<file path="src/rtl/package_settings.sv">
// Project-wide data widths shared by the ADC front end and the shaping filters.
package package_settings;
    localparam int SIZE_ADC_DATA    = 14;
    localparam int SIZE_FILTER_DATA = 16;
endpackage

</file>
<file path="src/rtl/trap_filter_pkg.sv">
// Shared types, reset-time configuration and write legality check for trap_filter_cfg.
package trap_filter_pkg;
    typedef enum logic [1:0] {FLUSH, FILL, RUN} state_e;

    localparam int DEF_K  = 5;
    localparam int DEF_L  = 5;
    localparam int DEF_M  = 16;
    localparam int DEF_SH = 4;

    function automatic logic cfg_legal(input int k, input int l, input int sh,
                                       input int kmax, input int lmax, input int acc_w);
        return (k >= 1) && (k <= l) && (l <= lmax) && (k <= kmax) && (sh < acc_w);
    endfunction
endpackage

</file>
<file path="src/rtl/trap_delay_line.sv">
// Sample history for the trapezoid difference: shift register with clear and
// run-time selected taps at K, L and K+L samples back.
module trap_delay_line #(
    parameter int DEPTH = 48,
    parameter int DW    = 14,
    parameter int IW    = $clog2(DEPTH + 1)
) (
    input  logic          clk,
    input  logic          clr_i,
    input  logic          shift_i,
    input  logic [DW-1:0] din_i,
    input  logic [IW-1:0] k_i,
    input  logic [IW-1:0] l_i,
    output logic [DW-1:0] tap0_o,
    output logic [DW-1:0] tapk_o,
    output logic [DW-1:0] tapl_o,
    output logic [DW-1:0] tapkl_o
);
    // Entry 0 is the newest sample x[n]; entry i holds x[n-i].
    logic [DEPTH:0][DW-1:0] line_q;
    logic [IW-1:0]          kl;

    always_ff @(posedge clk) begin
        if (clr_i)        line_q <= '0;
        else if (shift_i) line_q <= {line_q[DEPTH-1:0], din_i};
    end

    assign kl      = k_i + l_i;
    assign tap0_o  = line_q[0];
    assign tapk_o  = line_q[k_i];
    assign tapl_o  = line_q[l_i];
    assign tapkl_o = line_q[kl];
endmodule

</file>
<file path="src/rtl/trap_filter_cfg.sv">
// Runtime-configurable trapezoidal shaper: delay-line difference, pole-zero
// correction, double accumulation, shift and saturating clip, with settle FSM.
module trap_filter_cfg
    import package_settings::*;
    import trap_filter_pkg::*;
#(
    parameter int KMAX   = 16,
    parameter int LMAX   = 32,
    parameter int MW     = 10,
    parameter int SHW    = 6,
    parameter int ACC_W  = 48,
    parameter int K_DEF  = DEF_K,
    parameter int L_DEF  = DEF_L,
    parameter int M_DEF  = DEF_M,
    parameter int SH_DEF = DEF_SH
) (
    input  logic                               clk,
    input  logic                               reset,
    input  logic                               in_valid,
    output logic                               in_ready,
    input  logic [SIZE_ADC_DATA-1:0]           input_data,
    input  logic                               cfg_we,
    input  logic [$clog2(KMAX+1)-1:0]          cfg_k,
    input  logic [$clog2(LMAX+1)-1:0]          cfg_l,
    input  logic [MW-1:0]                      cfg_m,
    input  logic [SHW-1:0]                     cfg_shift,
    output logic                               cfg_err,
    output logic                               out_valid,
    output logic signed [SIZE_FILTER_DATA-1:0] output_data,
    output logic                               out_sat
);
    localparam int KW     = $clog2(KMAX + 1);
    localparam int LW     = $clog2(LMAX + 1);
    localparam int AW     = SIZE_ADC_DATA;
    localparam int FW     = SIZE_FILTER_DATA;
    localparam int DEPTH  = KMAX + LMAX;
    localparam int IW     = $clog2(DEPTH + 1);
    localparam int STAGES = 5;
    localparam logic signed [ACC_W-1:0] OMAX = {{(ACC_W-FW+1){1'b0}}, {(FW-1){1'b1}}};
    localparam logic signed [ACC_W-1:0] OMIN = {{(ACC_W-FW+1){1'b1}}, {(FW-1){1'b0}}};

    state_e          state_q;
    logic [KW-1:0]   k_q;
    logic [LW-1:0]   l_q;
    logic [MW-1:0]   m_q;
    logic [SHW-1:0]  sh_q;
    logic [IW-1:0]   fill_q, kl_sum;
    logic            in_ready_q, cfg_err_q;
    logic            accept, legal, restart, clr;

    assign accept  = in_valid && in_ready_q && !cfg_we;
    assign legal   = cfg_legal(int'(cfg_k), int'(cfg_l), int'(cfg_shift), KMAX, LMAX, ACC_W);
    assign restart = cfg_we && legal;
    assign kl_sum  = IW'(k_q) + IW'(l_q);
    // A legal write drops in-flight work immediately; FLUSH then clears once more.
    assign clr     = !reset || restart || (state_q == FLUSH);

    always_ff @(posedge clk) begin
        if (!reset) begin
            state_q    <= FILL;
            k_q        <= KW'(K_DEF);
            l_q        <= LW'(L_DEF);
            m_q        <= MW'(M_DEF);
            sh_q       <= SHW'(SH_DEF);
            fill_q     <= '0;
            in_ready_q <= 1'b0;
            cfg_err_q  <= 1'b0;
        end else begin
            cfg_err_q  <= cfg_we && !legal;
            in_ready_q <= !restart;
            if (restart) begin
                k_q     <= cfg_k;
                l_q     <= cfg_l;
                m_q     <= cfg_m;
                sh_q    <= cfg_shift;
                fill_q  <= '0;
                state_q <= FLUSH;
            end else begin
                case (state_q)
                    FLUSH: begin
                        fill_q  <= '0;
                        state_q <= FILL;
                    end
                    FILL: if (accept) begin
                        fill_q <= fill_q + IW'(1);
                        if (fill_q == kl_sum - IW'(1)) state_q <= RUN;
                    end
                    RUN: ;
                    default: state_q <= FILL;
                endcase
            end
        end
    end

    logic [AW-1:0] tap0, tapk, tapl, tapkl;

    trap_delay_line #(.DEPTH(DEPTH), .DW(AW), .IW(IW)) u_dly (
        .clk     (clk),
        .clr_i   (clr),
        .shift_i (accept),
        .din_i   (input_data),
        .k_i     (IW'(k_q)),
        .l_i     (IW'(l_q)),
        .tap0_o  (tap0),
        .tapk_o  (tapk),
        .tapl_o  (tapl),
        .tapkl_o (tapkl)
    );

    logic signed [ACC_W-1:0] x0, xk, xl, xkl, d2_d, m_ext, shifted;
    logic signed [ACC_W-1:0] d2_q, p_q, md2_q, r_q, s_q;
    logic signed [FW-1:0]    sat_val, out_data_q;
    logic                    sat_flag, out_sat_q;
    logic [STAGES-1:0]       vld_pipe;
    logic [STAGES:0]         qual_pipe;

    assign x0    = signed'(ACC_W'(tap0));
    assign xk    = signed'(ACC_W'(tapk));
    assign xl    = signed'(ACC_W'(tapl));
    assign xkl   = signed'(ACC_W'(tapkl));
    assign d2_d  = (x0 - xk) - (xl - xkl);
    assign m_ext = signed'(ACC_W'(m_q));

    always_comb begin
        shifted  = s_q >>> sh_q;
        sat_val  = shifted[FW-1:0];
        sat_flag = 1'b0;
        if (shifted > OMAX) begin
            sat_val  = OMAX[FW-1:0];
            sat_flag = 1'b1;
        end else if (shifted < OMIN) begin
            sat_val  = OMIN[FW-1:0];
            sat_flag = 1'b1;
        end
    end

    // vld_pipe[i] marks stage S(i+1) loading; qual_pipe additionally requires RUN.
    always_ff @(posedge clk) begin
        if (clr) begin
            vld_pipe   <= '0;
            qual_pipe  <= '0;
            d2_q       <= '0;
            p_q        <= '0;
            md2_q      <= '0;
            r_q        <= '0;
            s_q        <= '0;
            out_data_q <= '0;
            out_sat_q  <= 1'b0;
        end else begin
            vld_pipe  <= {vld_pipe[STAGES-2:0], accept};
            qual_pipe <= {qual_pipe[STAGES-1:0], accept && (state_q == RUN)};
            if (vld_pipe[0]) d2_q <= d2_d;
            if (vld_pipe[1]) begin
                p_q   <= p_q + d2_q;
                md2_q <= d2_q * m_ext;
            end
            if (vld_pipe[2]) r_q <= p_q + md2_q;
            if (vld_pipe[3]) s_q <= s_q + r_q;
            if (vld_pipe[4]) begin
                out_data_q <= sat_val;
                out_sat_q  <= sat_flag;
            end
        end
    end

    assign in_ready    = in_ready_q;
    assign cfg_err     = cfg_err_q;
    assign out_valid   = qual_pipe[STAGES];
    assign output_data = out_data_q;
    assign out_sat     = out_sat_q;
endmodule

</file>
<file path="config.mk">
export PLATFORM = asap7
export DESIGN_NAME = trap_filter_cfg
export DESIGN_NICKNAME = d
export VERILOG_FILES = /design/src/rtl/package_settings.sv /design/src/rtl/trap_filter_pkg.sv /design/src/rtl/trap_delay_line.sv /design/src/rtl/trap_filter_cfg.sv
export SDC_FILE = /design/constraint.sdc
export NUM_CORES = 2
export LEC_CHECK = 0
export ABC_AREA = 1
export CAP_MARGIN = 10
export CORE_MARGIN = 1.5
export CORE_UTILIZATION = 55
export CORNER = BC
export CTS_CLUSTER_DIAMETER = 30
export DETAILED_ROUTE_END_ITERATION = 12
export DONT_BUFFER_PORTS = 1
export PLACE_DENSITY = 0.73
export SLEW_MARGIN = 30
export SYNTH_ARGS = -nofsm -noshare
export SYNTH_HDL_FRONTEND = slang
export SYNTH_SLANG_ARGS = --single-unit
</file>
<file path="constraint.sdc">
# times in ps, capacitances in fF
create_clock -name clk -period 2080 [get_ports clk]
set_clock_uncertainty 10 [all_clocks]
set_input_delay 312 -clock clk [delete_from_list [all_inputs] [get_ports clk]]
set_output_delay 312 -clock clk [all_outputs]
set_load 5 [all_outputs]
</file>
# == Word level (Yosys, flattened, before mapping) ==
# Index checks and enable logic that the tools add are counted.
# W data, S select, Z words.
# classes
n_shift,1
addsub,9
mul,1
mux,16
magnitude_cmp,10
bitwise_logic,2
eq_ne,8
n_reduce_logical,21
div,0
# ops
operator,n
$bmux W14 S6,2
$add A48 B48 Y48,3
$bmux W14 S5,1
$gt A48 B16 Y1 const B,1
$lt A48 B16 Y1 const B,1
$mul A48 B11 Y48,1
$sshr A48 B6 Y48,1
$mux W14,3
$mux W16,2
$sub A14 B14 Y15,2
$sub A15 B15 Y16,1
$lt A6 B7 Y1 const B,2
$pmux W6 S2,1
$logic_and A1 B1 Y1,9
$lt A5 B7 Y1 const B,1
$add A5 B6 Y6,1
$add A6 B1 Y6 const B,1
$eq A6 B6 Y1,1
$le A5 B6 Y1,1
$le A6 B6 Y1 const B,1
$lt A6 B6 Y1 const B,1
$mux W6,1
$ne A2 B2 Y1 const B,3
$ne A3 B3 Y1 const B,2
16 further kinds,25
# word_totals
latch_bits,0
out_inout_bits,20
ff_bits,991
memories,0
mem_bits_ro,0
wordCells,135
ram_bits,0
input_bits,45

# == Longest topological paths before layout ==
# logic_depth
depth_word,8
depth_mapped,37
ltp_nobuf,28

# == Cells and area by module ==
# A second synthesis with hierarchy kept.
# unflattened
hier_cells,10418
hier_area_um2,1185.485
# modules_own_cells
module,instances,seq_area_each_um2,area_each_um2,cells_each
trap_delay_line,1,200.038,743.245,6449
trap_filter_cfg,1,76.982,442.241,3969

# == Least setup slack after synthesis ==
# OpenSTA, ideal clock, no wires.
# synth_timing
path_kind,reg-to-reg
from,register k_q[1]
to,register d2_q[14]
synth_period_minus_slack_ps,782.7
slack_ps,1297.3
n_path_buf,10
setup_time_ps,15.2
arrival_time_ps,757.4
required_time_ps,2054.8
path_stages_with_launch,37
cell_sequence,DFFHQNx1 BUFx2 INVx1 BUFx2 BUFx2 BUFx2 BUFx2 BUFx2 BUFx2 FAx1 INVx1 BUFx3 BUFx2 BUFx2 NOR3x1 OAI21x1 INVx1 OAI21x1 OAI21x1 OAI21x1 INVx1 FAx1 INVx1 FAx1 NAND2x1 AO21x1 AOI21x1 NOR2x1 OAI21x1 NOR2x1 NAND2x1 NAND2x1 AOI21x1 OAI21x1 FAx1 NAND2x1 OA211x2
# synth_via
elab_chain_cells,5
elab_cells_between_ends,8
cone_classes,4 x add/sub; 4 x mux
# synth_rtl
element,line_no,rtl
from (decl),trap_filter_cfg.sv:43,logic [KW-1:0] k_q;
from (signal assigned),trap_filter_cfg.sv:61,k_q <= KW'(K_DEF);
from (signal assigned),trap_filter_cfg.sv:72,k_q <= cfg_k;
$add A5 B6 Y6,trap_delay_line.sv:28,assign kl = k_i + l_i;
$bmux W14 S6,trap_delay_line.sv:32,assign tapkl_o = line_q[kl];
$mux W14 (implied by the code),trap_delay_line.sv:32,
$sub A14 B14 Y15,trap_filter_cfg.sv:121,assign d2_d = (x0 - xk) - (xl - xkl);
$sub A15 B15 Y16 *,trap_filter_cfg.sv:121,
to (signal assigned),trap_filter_cfg.sv:142,d2_q <= '0;
to (signal assigned),trap_filter_cfg.sv:152,if (vld_pipe[0]) d2_q <= d2_d;
to (decl),trap_filter_cfg.sv:111,"logic signed [ACC_W-1:0] d2_q, p_q, md2_q, r_q, s_q;"
# Mark *: on every way between the ends. The rest lies on a longest branch, timed or not. The select of a mux whose other input is x is not followed.
# A chain may end at the register's enable or synchronous reset.

# == Worst setup path in the final report ==
# Ends and elaborated chain as after synthesis.

==> impl_metrics.csv <==
group,metric,value,unit
pwr,p_leak,856,nW
grt,groute.usage.overall,14.2,%
finish,fin_area,1180,um^2
finish,area_growth,0.0619,%
clock_network,cts_setup_buffers,0,
clock_network,htree_levels,2,
timing,tightest_slew,276,ps
setup_path,critical_path_class,"reg2reg",
timing,slew_viol_final,0,
floorplanning,start_util,55.3,%
setup_path,slowest_stage,"FAx1",
logic_synthesis,netlist_area,1180,um^2
route,drt_pass1_iterations,6,
logic_synthesis,synth-main-ff-cell,"DFFHQNx1",
run,drv_cap,0,
logic_synthesis,syn-num-nets,10795,
clock_network,cts.sinks,951,
setup_path,crit_buf_inv,7,
setup_path,critical_path.max_stage_delay,116,ps
grt,grt_pass1_wl,45000,um
floorplanning,die_h,49.4,um
setup_path,reg2reg_from,"k_q[1]$_SDFFE_PN0P_",
grt,grt_pass1_vias,80222,
timing,setup_viol,0,
worst_hold_path,hp-class,"reg2reg",
clock_network,clk_path_buf_depth,3,
logic_synthesis,ys_async_sr_fraction,0,%
timing,fmax,1040,MHz
logic_synthesis,synth-seq-cells,951,
timing,period_minus_slack,963,ps
finish,diodes,0,
route,vias_per_cell,8.71,
worst_hold_path,hold-path-endpoint,"qual_pipe[2]$_SDFF_PP0_",
route,drc_errors,0,
setup_path,r2r-end,"d2_q[14]$_SDFFE_PP0P_",
clock_network,cts_resized,0,
logic_synthesis,ys_types,47,
worst_hold_path,hold_depth,1,
setup_path,reg2regPathDepth,29,
pwr,powerDensity,1970,nW/um^2
status,status,"completed",
route,drt_iter0_drc,2164,
timing,hold_viol,0,
floorplanning,die_area,2440,um^2
timing,fin_setup_tns,0,ps
pwr,peakVddDrop,1540,uV
floorplanning,fp.coreArea,2140,um^2
setup_path,crit_family,"adder cells",
setup_path,cp-end-kind,"register",
grt,grt_max_degree,184,
clock_network,insertion_delay,83,ps
logic_synthesis,synth.yosys.warnings,1,
setup_path,rrSetupSlack,1117,ps
finish,drive_gt1_share,23.6,%
route,wl_per_cell,2.87,um
placed_design,hpwl,19300,um
floorplanning,io_pins,65,
worst_hold_path,hp-start,"qual_pipe[1]$_SDFF_PP0_",
placed_design,place_congestion,0.604,
finish,final_common_cell,"AO21x1",
setup_path,worstPathArrival,1022,ps
clock_network,cts_buffers,53,
setup_path,required,2138,ps
finish,fin_nets,10145,
grt,grt_overflow_total,0,
setup_path,cp_max_fo,71,
clock_network,path_clk_slew,23,ps
placed_design,dpl_cell_area,1150,um^2
timing,period_share,46.3,%
finish,layout_common_cells,"AO21x1 (1,775), NAND2x1 (1,297), INVx1 (1,227), DFFHQNx1 (943), NOR2x1 (773)",
logic_synthesis,synth-seq-area-share,23.4,%
timing,rsz0062_at_grt,"false",
route,vias,90740,
floorplanning,rows,171,
route,wl,29900,um
logic_synthesis,syn_area_per_cell,0.112,um^2
clock_network,tritoncts,"done",
timing,slew-limit-headroom,13.8,%
route,ant_nets,0,
floorplanning,die_width,49.4,um
clock_network,cts-root-buf,"BUFx16f",
placed_design,io_buffers,0,
clock_network,cts_hold_buffers,0,
logic_synthesis,syn_inst,10603,
setup_path,crit_path_start_kind,"register",
==> area by class of cell <==
type | count | area (um^2)
inverter | 1243 | 54.7
clock inverter | 19 | 3.21
clock buffer | 78 | 28.6
tap | 428 | 12.5
multi-input combinational | 7576 | 788
sequential | 951 | 277
timing repair buffer | 128 | 19.7
fill | 11092 | 955
==> cells in the mapped netlist (33+ instances only) <==
| cell type | number | area share [%] |
|---|---|---|
| BUFx2 | 736 | 4.5 |
| DFFHQNx1 | 951 | 23 |
| NAND2x1 | 1298 | 9.6 |
| AND2x2 | 422 | 3.1 |
| AOI21x1 | 604 | 6.0 |
| AND3x1 | 118 | 0.87 |
| AOI211x1 | 33 | 0.49 |
| NOR2x1 | 774 | 5.7 |
| INVx1 | 1239 | 4.6 |
| OAI21x1 | 540 | 5.3 |
| OA21x2 | 460 | 4.0 |
| BUFx3 | 60 | 0.44 |
| OA211x2 | 752 | 7.4 |
| XNOR2x2 | 94 | 1.3 |
| XOR2x2 | 334 | 4.5 |
| AO21x1 | 1775 | 13 |
| AO221x1 | 43 | 0.53 |
| FAx1 | 147 | 2.5 |
==> cells by family after synthesis <==
| logic type | share of synthesized area, % |
|---|---|
| AOI/OAI and AO/OA | 37.7 |
| and+or+nand+nor | 20.4 |
| buffers and inverters | 10.0 |
| DFF | 23.4 |
| xor gates and xnor gates | 5.83 |
| adders and majority gates | 2.65 |
==> stage by stage <==
| stage | util [%] | power (mW) | setup WS, ps | hold slack [ps] | cells |
|---|---|---|---|---|---|
| 2_1_floorplan | - | 1.54 | 1297 | 22.8 | 10603 |
| 3_3_place_gp | 53.4 | 1.62 | 1156 | 23.8 | 10297 |
| 3_5_place_dp | 53.5 | 1.63 | 1158 | 23.1 | 10304 |
| 4_1_cts | 55.0 | 2.31 | 1152 | 19.9 | 10401 |
| 5_1_grt | 55.4 | 2.37 | 1108 | 19.4 | 10423 |
| 6_report | 55.4 | 2.33 | 1117 | 16.2 | 10423 |
==> power by group <==
| group | total (mW) | internal [mW] | switching [mW] |
|---|---|---|---|
| registers | 0.776 | 0.730 | 0.0454 |
| clock network | 0.699 | 0.420 | 0.279 |
| logic | 0.853 | 0.352 | 0.500 |
| total | 2.33 | 1.50 | 0.825 |
==> worst max-delay path by stage <==
stage / start / end / slack, ps / depth (start not counted)
5_1_grt: k_q[1]$_SDFFE_PN0P_ / d2_q[14]$_SDFFE_PP0P_ / 1108 / 29
3_3_place_gp: k_q[1]$_SDFFE_PN0P_ / d2_q[14]$_SDFFE_PP0P_ / 1156 / 27
4_1_cts: k_q[1]$_SDFFE_PN0P_ / d2_q[14]$_SDFFE_PP0P_ / 1152 / 27
6_report: k_q[1]$_SDFFE_PN0P_ / d2_q[14]$_SDFFE_PP0P_ / 1117 / 29
2_1_floorplan: k_q[1]$_SDFFE_PN0P_ / d2_q[14]$_SDFFE_PP0P_ / 1297 / 36
3_5_place_dp: k_q[1]$_SDFFE_PN0P_ / d2_q[14]$_SDFFE_PP0P_ / 1158 / 27
==> state kept, by name, indices dropped and copies added, names as in the netlist, 5 cells and up <==
register / flops
d2_q: 16
output_data: 16
qual_pipe: 6
r_q: 48
fill_q: 6
u_dly.line_q: 672
vld_pipe: 5
l_q: 6
s_q: 48
k_q: 5
p_q: 48
sh_q: 6
m_q: 10
md2_q: 40
u_dly.tap0_o: 14
==> layer usage <==
layer	wire, um	vias to the layer above	share of wire (%)	global-route usage (%)
M4	4090	519	14	3.83
M3	14500	6796	49	29.1
M5	816	0	2.7	2.42
M6	0	0	0	0
M7	0	-	0	0
M1	-	33660	-	-
M2	10500	49765	35	33.7
No activity file was read; power rests on OpenSTA's default activity.
